<file path="src/rtl/scan_chain_loader_if.sv">
// Bitstream word stream into the scan-chain loader: valid/ready handshake
// with a WORD_W-bit payload. The master is the bitstream source.
interface scan_chain_loader_if #(
    parameter int WORD_W = 8
);
    logic              word_valid;
    logic              word_ready;
    logic [WORD_W-1:0] word_data;

    modport master (
        output word_valid,
        output word_data,
        input  word_ready
    );

    modport slave (
        input  word_valid,
        input  word_data,
        output word_ready
    );
endinterface

</file>
<file path="src/rtl/scan_chain_loader.sv">
// Serialises a bitstream word stream LSB-first onto the LUT configuration scan
// chain, generating sc_clk from clk with a CLK_DIV-cycle half-period.
module scan_chain_loader #(
    parameter int CHAIN_LEN = 128,
    parameter int WORD_W    = 8,
    parameter int CLK_DIV   = 1
) (
    input  logic                           clk,
    input  logic                           reset,
    input  logic                           start,
    input  logic                           abort,
    scan_chain_loader_if.slave             word_if,
    output logic                           sc_clk,
    output logic                           sc_data,
    output logic                           busy,
    output logic                           done,
    output logic [$clog2(CHAIN_LEN+1)-1:0] bit_count
);

    localparam int CNT_W = $clog2(CHAIN_LEN + 1);
    localparam int IDX_W = (WORD_W > 1) ? $clog2(WORD_W) : 1;
    localparam int DIV_W = (CLK_DIV > 1) ? $clog2(CLK_DIV) : 1;

    localparam logic [CNT_W-1:0] LAST_BIT = CNT_W'(CHAIN_LEN);
    localparam logic [IDX_W-1:0] LAST_IDX = IDX_W'(WORD_W - 1);
    localparam logic [DIV_W-1:0] LAST_DIV = DIV_W'(CLK_DIV - 1);

    typedef enum logic [2:0] {
        S_IDLE,
        S_FETCH,
        S_LOW,
        S_HIGH,
        S_DONE
    } state_t;

    state_t            state_q, state_d;
    logic [WORD_W-1:0] shreg_q, shreg_d;
    logic [IDX_W-1:0]  idx_q, idx_d;
    logic [DIV_W-1:0]  div_q, div_d;
    logic [CNT_W-1:0]  cnt_q, cnt_d;
    logic              sc_data_d;
    logic              word_ready_q;
    logic              phase_end;

    assign phase_end          = (div_q == LAST_DIV);
    assign word_if.word_ready = word_ready_q;
    assign bit_count          = cnt_q;

    always_comb begin
        state_d   = state_q;
        shreg_d   = shreg_q;
        idx_d     = idx_q;
        div_d     = div_q;
        cnt_d     = cnt_q;
        sc_data_d = sc_data;

        // abort outranks everything, including a handshake in the same cycle
        if (abort) begin
            state_d = S_IDLE;
        end else begin
            unique case (state_q)
                S_IDLE: begin
                    if (start) begin
                        state_d = S_FETCH;
                        cnt_d   = '0;
                    end
                end
                S_FETCH: begin
                    if (word_if.word_valid && word_ready_q) begin
                        shreg_d   = word_if.word_data;
                        sc_data_d = word_if.word_data[0];
                        idx_d     = '0;
                        div_d     = '0;
                        state_d   = S_LOW;
                    end
                end
                S_LOW: begin
                    if (phase_end) begin
                        div_d   = '0;
                        cnt_d   = cnt_q + CNT_W'(1);
                        state_d = S_HIGH;
                    end else begin
                        div_d = div_q + DIV_W'(1);
                    end
                end
                S_HIGH: begin
                    if (phase_end) begin
                        div_d = '0;
                        if (cnt_q == LAST_BIT) begin
                            state_d = S_DONE;
                        end else if (idx_q == LAST_IDX) begin
                            state_d = S_FETCH;
                        end else begin
                            shreg_d   = shreg_q >> 1;
                            sc_data_d = shreg_d[0];
                            idx_d     = idx_q + IDX_W'(1);
                            state_d   = S_LOW;
                        end
                    end else begin
                        div_d = div_q + DIV_W'(1);
                    end
                end
                S_DONE: begin
                    state_d = S_IDLE;
                end
                default: begin
                    state_d = S_IDLE;
                end
            endcase
        end
    end

    // Outputs are registered decodes of the next state so they line up with it.
    always_ff @(posedge clk or posedge reset) begin
        if (reset) begin
            state_q      <= S_IDLE;
            shreg_q      <= '0;
            idx_q        <= '0;
            div_q        <= '0;
            cnt_q        <= '0;
            sc_clk       <= 1'b0;
            sc_data      <= 1'b0;
            busy         <= 1'b0;
            done         <= 1'b0;
            word_ready_q <= 1'b0;
        end else begin
            state_q      <= state_d;
            shreg_q      <= shreg_d;
            idx_q        <= idx_d;
            div_q        <= div_d;
            cnt_q        <= cnt_d;
            sc_clk       <= (state_d == S_HIGH);
            sc_data      <= sc_data_d;
            busy         <= (state_d != S_IDLE);
            done         <= (state_d == S_DONE);
            word_ready_q <= (state_d == S_FETCH);
        end
    end

endmodule

</file>
<file path="src/flat_wrapper.sv">
// flat-port wrapper written by rule: the top's interface ports become plain ports
module scan_chain_loader_flat 
#(
    parameter int CHAIN_LEN = 128,
    parameter int WORD_W    = 8,
    parameter int CLK_DIV   = 1
)
  (clk, reset, start, abort, sc_clk, sc_data, busy, done, bit_count, word_if_word_valid, word_if_word_data, word_if_word_ready);
  scan_chain_loader_if #(.WORD_W(WORD_W)) word_if_i ();
  input  logic clk;
  input  logic reset;
  input  logic start;
  input  logic abort;
  output logic sc_clk;
  output logic sc_data;
  output logic busy;
  output logic done;
  output logic [$clog2(CHAIN_LEN+1)-1:0] bit_count;
  input wire logic [$bits(word_if_i.word_valid)-1:0] word_if_word_valid;
  input wire logic [$bits(word_if_i.word_data)-1:0] word_if_word_data;
  output wire logic [$bits(word_if_i.word_ready)-1:0] word_if_word_ready;
  assign word_if_i.word_valid = word_if_word_valid;
  assign word_if_i.word_data = word_if_word_data;
  assign word_if_word_ready = word_if_i.word_ready;
  scan_chain_loader #(.CHAIN_LEN(CHAIN_LEN), .WORD_W(WORD_W), .CLK_DIV(CLK_DIV)) u_core (.clk(clk), .reset(reset), .start(start), .abort(abort), .word_if(word_if_i), .sc_clk(sc_clk), .sc_data(sc_data), .busy(busy), .done(done), .bit_count(bit_count));
endmodule
</file>
<file path="config.mk">
export PLATFORM = asap7
export DESIGN_NAME = scan_chain_loader_flat
export DESIGN_NICKNAME = d
export VERILOG_FILES = /design/src/rtl/scan_chain_loader_if.sv /design/src/rtl/scan_chain_loader.sv /design/src/flat_wrapper.sv
export SDC_FILE = /design/constraint.sdc
export NUM_CORES = 1
export LEC_CHECK = 0
export ABC_AREA = 1
export BUFFER_PORTS_ARGS = -buffer_cell BUFx2_ASAP7_75t_R
export CAP_MARGIN = 5
export CORE_ASPECT_RATIO = 0.5
export CORE_MARGIN = 0.75
export CORE_UTILIZATION = 30
export CORNER = TC
export CTS_CLUSTER_SIZE = 10
export DETAILED_ROUTE_END_ITERATION = 16
export GPL_ROUTABILITY_DRIVEN = 0
export HOLD_SLACK_MARGIN = 12.0
export SYNTH_ARGS = -nofsm -noshare
export SYNTH_HDL_FRONTEND = slang
export SYNTH_SLANG_ARGS = --single-unit
</file>
<file path="constraint.sdc">
# times in ps, capacitances in fF
create_clock -name clk -period 230 [get_ports clk]
set_input_delay 11.5 -clock clk [delete_from_list [all_inputs] [get_ports clk]]
set_output_delay 11.5 -clock clk [all_outputs]
set_load 1 [all_outputs]
</file>
* After elaboration in Yosys (flattened, before gate mapping) *
Index checks and enable logic that the tools add are counted.

word-level totals
  register bits after elaboration = 28
  bits of input ports = 13
  output and inout bits = 13
  logic and storage cells = 67

operators by class
  add/subtract/negate cells = 3
  eq/ne operators = 14
  mux-type cells = 29
  bitwise operators = 1
  reduce and logical (&&, ||, !) cells = 10

operator list
  operator                                                                number
  8-bit 2-to-1 mux                                                        6
  8-bit case mux with 2 select lines                                      2
  3-bit 2-to-1 mux                                                        10
  3-bit case mux with 4 select lines                                      1
  2-bit != test (second input constant)                                   5
  3-bit by 2-bit equality test with 1-bit output (second input constant)  3
  8-bit by 1-bit adder with 8-bit output (second input constant)          1
  8-bit equality test (second input constant)                             1
  3-bit by 1-bit equality test with 1-bit output (second input constant)  2
  3-bit equality test (second input constant)                             2
  1-bit 2-to-1 mux                                                        6
  3-bit case mux with 2 select lines                                      1
  6-bit AND reduction                                                     1
  2-bit nonzero test                                                      3
  1-bit case mux with 2 select lines                                      2
  4-bit AND reduction                                                     1
  3-bit by 1-bit adder with 3-bit output (second input constant)          1
  3-bit zero test                                                         1
  3-bit AND reduction                                                     1
  3-bit nonzero test                                                      1
  2-bit 2-to-1 mux                                                        1
  2-bit by 1-bit != test with 1-bit output (second input constant)        1
  2-bit OR reduction                                                      1
  1-bit adder (second input constant)                                     1
  2 further kinds                                                         2

* Longest topological paths before layout *
Gate-level depths: netlist (run 1).

  word-level depth = 7
  mapped depth = 9
  gate-level depth less buffers = 8

* Worst setup path before layout (run 1) *
No wires, ideal clock.

  path type = reg-to-reg
  from = register u_core.state_q[1]
  to = register u_core.idx_q[0]
  setup time = 21.9 ps
  arrival = 246.0 ps
  required time = 208.1 ps
  setup slack = -37.9 ps
  stages on the path, launching flop included = 8
  buffers on the path = 0
  period minus slack after synthesis = 267.9 ps
  path through = DFFASRHQNx1 > INVx2 > NOR3x1 > NAND2x2 > INVx1 > NOR2x2 > NAND3x1 > NAND2x2

between the ends
  word-level cells in the longest chain between the ends = 3
  elaborated cells between the ends (all ways) = 9
  classes of those cells = eq/ne (6); mux (1); reduce/logical (2)

RTL lines
  element                                                                                                                  line                      text
  start: declaration                                                                                                       scan_chain_loader.sv:36   state_t state_q, state_d;
  start signal: assignment                                                                                                 scan_chain_loader.sv:127  state_q <= state_d;
  3-bit by 2-bit equality test with 1-bit output / 3-bit by 1-bit equality test with 1-bit output (equally long branches)  scan_chain_loader.sv:61   unique case (state_q)
  2-bit != test (no source line), or another cell as far along                                                             --
  6-bit AND reduction (no source line)                                                                                     --
  end signal: assignment                                                                                                   scan_chain_loader.sv:129  idx_q <= idx_d;
  end: declaration                                                                                                         scan_chain_loader.sv:38   logic [IDX_W-1:0] idx_q, idx_d;

Parallel ways exist; a longest one is shown, timed or not.
A chain may end at the register's enable or synchronous reset.

==> summary.txt, run 1 <==
Status
  • Status: finished, violations left
  • Failing checks: negative setup slack

Power and ir drop
  • Peak VDD IR: 3700 uV
  • Internal power: 207 uW
  • Leak: between 30 and 40 nW
  • Comb power frac: 0.398
  • Switching share of power: 0.372
  • Switch Pwr: ~120 uW
  • Seq pwr share: 0.351
  • Clock power frac: 0.251
  • Power Density: 8860 nW/um^2
  • Power consumption: around 330 uW

Drt
  • DR pass1 iterations: 2
  • Final WL: 512 um
  • Via count: 1,969
  • Drt wl/cell: between 1 and 1.5 um
  • DRC viols: 0
  • Post-DRT Antenna Nets: 0
  • Routed vias/inst: 5.48
  • DR iter-0 viols: 20

Die
  • Die area: 123 sq um
  • Core area: around 87 sq um
  • Die X-Extent: 14.9 um
  • Initial Utilization: 0.313
  • Rows: 24
  • Chip Height: approximately 8.2 um
  • Boundary Pins: 26

Worst setup path
  • Kind of critical path: flip-flop to flip-flop
  • Slowest CP cell: DFFASRHQNx1
  • Startpoint type of the worst setup path: flip-flop
  • Delay-heaviest family, CP: simple AND/OR/NAND/NOR gates
  • CP Max Fanout: 5
  • Top cell by count, worst path: NAND2x2
  • Worst path required time: 269 ps
  • Critical path, cell by cell: INVx3, NOR3x1, NAND2x2, INVx2, NOR2x2, NAND3x1, NAND2x2
  • CP peak stage delay: ~84 ps
  • Critical Path AT: 281 ps
  • CP Buf/Inv Count: 2
  • CP Capture Type: flip-flop

Timing
  • Slew @ Worst Pin: 80.4 ps
  • Setup repair after global routing missed its margin: yes
  • Fmax: 4130 MHz
  • Clock skew: approximately 2.9 ps
  • Max-slew violation count: 0
  • Crit path time final: 242 ps
  • Final Hold Fails: 0
  • Final setup fails: 16
  • PnR worst setup slack: -12.3 ps
  • Worst slew margin: 0.749
  • Final period util: 1.05

Synthesis
  • Area fraction in compound gates after synthesis: 0.123
  • Xor/xnor cell area share of the yosys netlist: 0.00591
  • Post-synthesis cell count: 206
  • Yosys top cell area share: 0.349
  • Syn avg cell area: 0.132 sq um
  • Post-synthesis adder-cell area fraction: 0
  • Unique masters post-synth: 28
  • Synth area leaders: DFFASRHQNx1 (35%), NAND2x1 (13%), NAND2x2 (8.6%), OAI21x1 (8.6%), NOR2x1 (7.1%)
  • Yosys Warn Count: 1
  • Simple-gate share of the synthesized area: 0.442
  • Combinational family with the most area after synthesis: simple AND/OR/NAND/NOR gates
  • Synthesis-stage register bit count: 25
  • Post-synthesis sequential area ratio: 0.349
  • Synth Cell Area: 27.1 sq um
  • Area leader, netlist: DFFASRHQNx1

Placement
  • Hpwl dp: roughly 390 um
  • Port bufs: 25

GRT
  • GR Overflow Total: 0
  • Vias in the first global route: 1,953
  • Largest net degree at the start of global routing: 26
  • First-pass GRT wire length: slightly below 900 um
  • Global Route Usage Sum: 0.0554

Clock tree
  • Clock buffer depth: 2
  • Worst-path clk slew: around 27 ps
  • Root buf cell: BUFx4
  • Clk sinks: 25
  • TritonCTS clock tree: done
  • Total CTS buffers: 3
  • H-tree depth: 1
  • Worst-Skew Late Latency: 55 ps

Cells and area
  • Final core utilization: 0.428
  • Inserted Diodes: 0
  • Area grow syn2layout: 36.9%
  • Nets: 325
  • Fraction of layout cells with a size suffix above 1: 0.421

Run
  • Maxcap violations: 0

Worst hold path
  • Worst min path class: primary input to flip-flop
## worst paths after layout
kind                                                from                         endpoint  slack (ps)  depth (start not counted)
min in group asynchronous                          reset  u_core.bit_count[7]$_DFFE_PP0P_          18                          5
hold reg to reg            u_core.shreg_q[7]$_DFFE_PP0P_    u_core.shreg_q[7]$_DFFE_PP0P_          57                          1
setup / recovery                   u_core.done$_DFF_PP0_    u_core.shreg_q[6]$_DFFE_PP0P_         -12                          7
setup reg to reg                   u_core.done$_DFF_PP0_    u_core.shreg_q[6]$_DFFE_PP0P_         -12                          7
hold / removal                      word_if_word_data[3]    u_core.shreg_q[3]$_DFFE_PP0P_          12                          6
max in group asynchronous                          reset      u_core.idx_q[2]$_DFFE_PP0P_         188                          5
## cells by family (layout without fill, tap and decap cells)
| kind of cell | Yosys count | count (layout) |
|---|---|---|
| other cells | 1 | 25 |
| xor+xnor | 1 | 1 |
| buf+inv | 38 | 117 |
| flops | 25 | 25 |
| simple gates | 111 | 113 |
| compound gates | 30 | 30 |
## sequential cells by signal (all words and copies together) (netlist names)
signal	flops
u_core.bit_count	8
u_core.shreg_q	8
u_core.idx_q	3
u_core.state_q	2
u_core.busy	1
u_core.done	1
u_core.sc_clk	1
u_core.word_if.word_ready	1
## power groups by stage
stage / combinational (mW) / sequential [mW] / clock, mW
2_1_floorplan: 0.0919 / 0.121 / 0
4_1_cts: 0.132 / 0.116 / 0.0843
5_1_grt: 0.139 / 0.116 / 0.0878
6_report: 0.131 / 0.115 / 0.0826
3_3_place_gp: 0.123 / 0.118 / 0
3_5_place_dp: 0.124 / 0.119 / 0
## routing by layer
metal | global-route usage | vias to the layer above | wire length (um)
M2 | 0.126 | 1068 | 220
M3 | 0.112 | 65 | 248
M6 | 0 | 0 | 0
M4 | 0.0169 | 17 | 27
M7 | 0 | - | 0
M1 | - | 819 | -
M5 | 0.0130 | 0 | 16
## metrics by stage
step	setup slack [ps]	cells	setup TNS, ps	instance area, sq um	hold WS, ps
after floorplan	-29.1	230	-347	28.5	22.2
after global placement	-12.8	336	-141	34.7	47.3
after detailed placement	-20.1	336	-213	34.7	47.8
after CTS	-13.4	357	-163	36.7	12.1
after global routing	-23.9	359	-345	37.1	13.3
final	-12.3	359	-140	37.1	12.4
## synth_stat cells
cell type	count
NOR2x1	22
AND2x4	2
NOR2x2	5
AOI21x1	4
OR4x1	1
NOR3x1	3
INVx3	1
BUFx12f	1
AND2x2	6
INVx1	30
DFFASRHQNx1	25
OR3x1	2
NAND2x2	16
TIEHIx1	1
OR5x1	1
XOR2x2	1
AO21x1	5
INVx5	2
NAND2x1	39
INVx2	2
AND4x1	1
NAND3x1	9
BUFx3	1
AND3x1	3
OA21x2	1
OAI21x1	20
OR2x2	1
BUFx2	1
## worst register-to-register path, stage by stage, from the launching register on
cell and delay (ps):
DFFASRHQNx1 84, INVx3 23, NOR3x1 25, NAND2x2 21, INVx2 16, NOR2x2 24, NAND3x1 19, NAND2x2 14
## final cells by class
type | instances | area (sq um)
fill | 461 | 49.6
multi-input combinational | 144 | 16.2
sequential | 25 | 9.48
timing repair buffer | 78 | 6.72
inverter | 35 | 1.74
tap | 48 | 1.40
tie | 25 | 1.09
clock buffer | 4 | 0.510
## timing repair
action / in CTS / in global routing
gates cloned: 2 / 0
endpoints found under the hold margin: 38 / 0
gates resized for setup: 5 / 6
pin swaps: 7 / 9
endpoints found under the setup margin: 20 / 21
hold buffers: 15 / 0
setup buffers: 0 / 2
## cells in the final DEF (no fill, tap or decap), drive strengths merged
cell,n
AND2,8
AND3,3
AND4,1
AO21,5
AOI21,4
BUF,82
DFFASRHQN,25
INV,35
NAND2,56
NAND3,9
NOR2,28
NOR3,3
OA21,1
OAI21,20
OR2,1
OR3,2
OR4,1
OR5,1
TIEHI,25
XOR2,1
(Power assumes the default switching activity.)
==> inputs of run 2 (changes only) <==
PLACE_DENSITY = 0.48   (was not set)
==> summary.txt, run 2 (synthesis results as in run 1) <==
Worst setup path
  • Worst r2r src: u_core.done$_DFF_PP0_
  • CP Capture Type: flip-flop
  • CP Max Fanout: 7 (+2)
  • Kind of critical path: flip-flop to flip-flop
  • CP Launch Point: u_core.done$_DFF_PP0_
  • Reg-to-reg setup timing slack: -12 ps (about the same)
  • CP peak stage delay: 83 ps (about the same)
  • Slowest CP cell: DFFASRHQNx1
  • Critical Path AT: 293 ps (+12 ps)
  • Reg2reg end: u_core.shreg_q[0]$_DFFE_PP0P_
  • FF-to-FF path depth: 7 (unchanged)
  • Startpoint type of the worst setup path: flip-flop
  • Worst path required time: 282 ps (+13 ps)
  • Critical path, cell by cell: NAND2x2, NOR2x2, BUFx3, NAND2x1, NAND2x1, NAND3x1, NAND2x2
  • CP endpoint: u_core.shreg_q[0]$_DFFE_PP0P_

Die
  • Chip Height: 8.23 um (unchanged)
  • Die area: 123 sq um (unchanged)
  • Initial Utilization: 0.313 (unchanged)
  • Boundary Pins: 26 (unchanged)
  • Core area: 86.8 sq um (unchanged)
  • Rows: 24 (unchanged)
  • Die X-Extent: 14.9 um (unchanged)

Timing
  • Setup TNS Final: -140 ps (-0.176 ps)
  • Hold_ws: 11.9 ps (-0.463 ps)
  • Max-slew violation count: 0 (unchanged)
  • Final setup fails: 19 (+3)
  • Final period util: 1.05 (-0.00317)
  • Final Hold Fails: 0 (unchanged)
  • Slew @ Worst Pin: 81.4 ps (+0.965 ps)
  • Worst slew margin: 0.746 (-0.00302)
  • Fmax: 4140 MHz (+0.30%)
  • PnR worst setup slack: -11.5 ps (+0.730 ps)
  • Setup repair after global routing missed its margin: yes
  • Crit path time final: 242 ps (-0.730 ps)
  • Clock skew: 3.42 ps (+0.493 ps)

Power and ir drop
  • Peak VDD IR: 2510 uV (-32%)
  • Power Density: 8870 nW/um^2 (about the same)
  • Comb power frac: 0.397 (about the same)
  • Switching share of power: 0.374 (+0.00233)
  • Leak: 32.9 nW (+0.89%)
  • Seq pwr share: 0.349 (-0.002)
  • Switch Pwr: 124 uW (+1.2%)
  • Power consumption: 331 uW (+0.62%)
  • Internal power: 207 uW (+0.24%)
  • Clock power frac: 0.254 (+0.003)

Cells and area
  • Commonest cells after routing, fill and taps aside: BUFx2 (40), NAND2x1 (35), BUFx3 (35)
  • Final std cells w/o fill: 363 (+1.1%)
  • Final Cell Area: 37.3 sq um (+0.55%)
  • Nets: 329 (+1.2%)
  • Fraction of layout cells with a size suffix above 1: 0.422 (+0.00100)
  • Most common cell after layout, fill and taps aside: BUFx2
  • Fillers: 482 (+4.6%)
  • Area grow syn2layout: 37.6%
  • Inserted Diodes: 0 (unchanged)
  • Final core utilization: 0.430 (+0.00235)

Status
  • Failing checks: negative setup slack
  • Status: finished, violations left

Drt
  • Via count: 1,996 (+1.4%)
  • Routed vias/inst: 5.50 (+0.25%)
  • Final WL: 523 um (+2.1%)
  • DRC viols: 0 (unchanged)
  • M4 Wirelength: 26 um (-3.7%)
  • Wl on M2: 231 um (+5.0%)
  • DR pass1 iterations: 2 (unchanged)
  • Post-DRT Antenna Nets: 0 (unchanged)
  • Drt wl/cell: 1.44 um (+1.0%)
  • DR iter-0 viols: 33 (+65%)
  • Routed wl M3: 251 um (+1.2%)

GRT
  • GR Overflow Total: 0 (unchanged)
  • Global Route Usage Sum: 0.0581 (+0.00271)
  • Vias in the first global route: 1,982 (+1.5%)
  • Largest net degree at the start of global routing: 26 (unchanged)
  • First-pass GRT wire length: 902 um (+2.9%)

Placement
  • Area post-placement: 35.1 sq um (+1.3%)
  • Hpwl dp: 397 um (+0.76%)
  • Placed cells: 340 (+1.2%)
  • Placement Setup Slack: -18.6 ps (+1.49 ps)
  • Port bufs: 25 (unchanged)

Clock tree
  • Clock buffer depth: 2 (unchanged)
  • Clk sinks: 25 (unchanged)
  • TritonCTS clock tree: done
  • H-tree depth: 1 (unchanged)
  • Worst-path clk slew: 28 ps (about the same)
  • Root buf cell: BUFx4
  • Worst-Skew Late Latency: 56 ps (about the same)
  • Total CTS buffers: 3 (unchanged)

Run
  • Maxcap violations: 0 (unchanged)

Worst hold path
  • Worst min path class: primary input to flip-flop
run 2: cell count changes in the layout (fill, tap and decap cells not counted), sizes merged:
cell  change
BUF       +4
run 2: worst min path at each step:
| stage | depth (start not counted) | slack, ps | start | to |
|---|---|---|---|---|
| floorplan | 2 | 22 | abort | u_core.bit_count[4]$_DFFE_PP0P_ |
| global placement | 3 | 48 | reset | u_core.shreg_q[5]$_DFFE_PP0P_ |
| detailed placement | 3 | 48 | reset | u_core.shreg_q[5]$_DFFE_PP0P_ |
| CTS | 6 | 12 | word_if_word_valid | u_core.word_if.word_ready$_DFF_PP0_ |
| global route | 6 | 13 | word_if_word_data[1] | u_core.shreg_q[1]$_DFFE_PP0P_ |
| finish | 6 | 12 | word_if_word_valid | u_core.word_if.word_ready$_DFF_PP0_ |
run 2: metal layers:
layer | vias up | GRT usage | part of all wire
M1 | 827 | - | -
M2 | 1108 | 0.132 | 0.44
M3 | 45 | 0.118 | 0.48
M4 | 16 | 0.0198 | 0.050
M5 | 0 | 0.0116 | 0.027
M6 | 0 | 0 | 0
M7 | - | 0 | 0
run 2: power by group through the flow:
stage                     sequential, mW  combinational, mW  clock [mW]
final                              0.116              0.131      0.0841
after global routing               0.117              0.139      0.0911
after CTS                          0.116              0.133      0.0861
after floorplan                    0.121             0.0919           0
after global placement             0.119              0.126           0
after detailed placement           0.119              0.127           0
run 2: critical path, delay by kind of cell, from the launching register on:
family | cells | cell delay (ps)
buf+inv | 1 | 33
flops | 1 | 83
simple gates | 6 | 116
run 2: cell type report:
cell class,instances,area [sq um],area share
sequential,25,9.48,0.254
tie,25,1.09,0.0293
timing repair buffer,82,7.00,0.187
clock buffer,4,0.510,0.0137
inverter,35,1.74,0.0465
multi-input combinational,144,16.1,0.432
tap,48,1.40,0.0375
run 2: timing repair:
action,CTS,global route
resized for setup,4,2
gates cloned,2,0
hold buffers,15,1
endpoints found under the hold margin,37,1
setup endpoints to repair,19,23
setup buffers,0,1
pin swaps,8,9
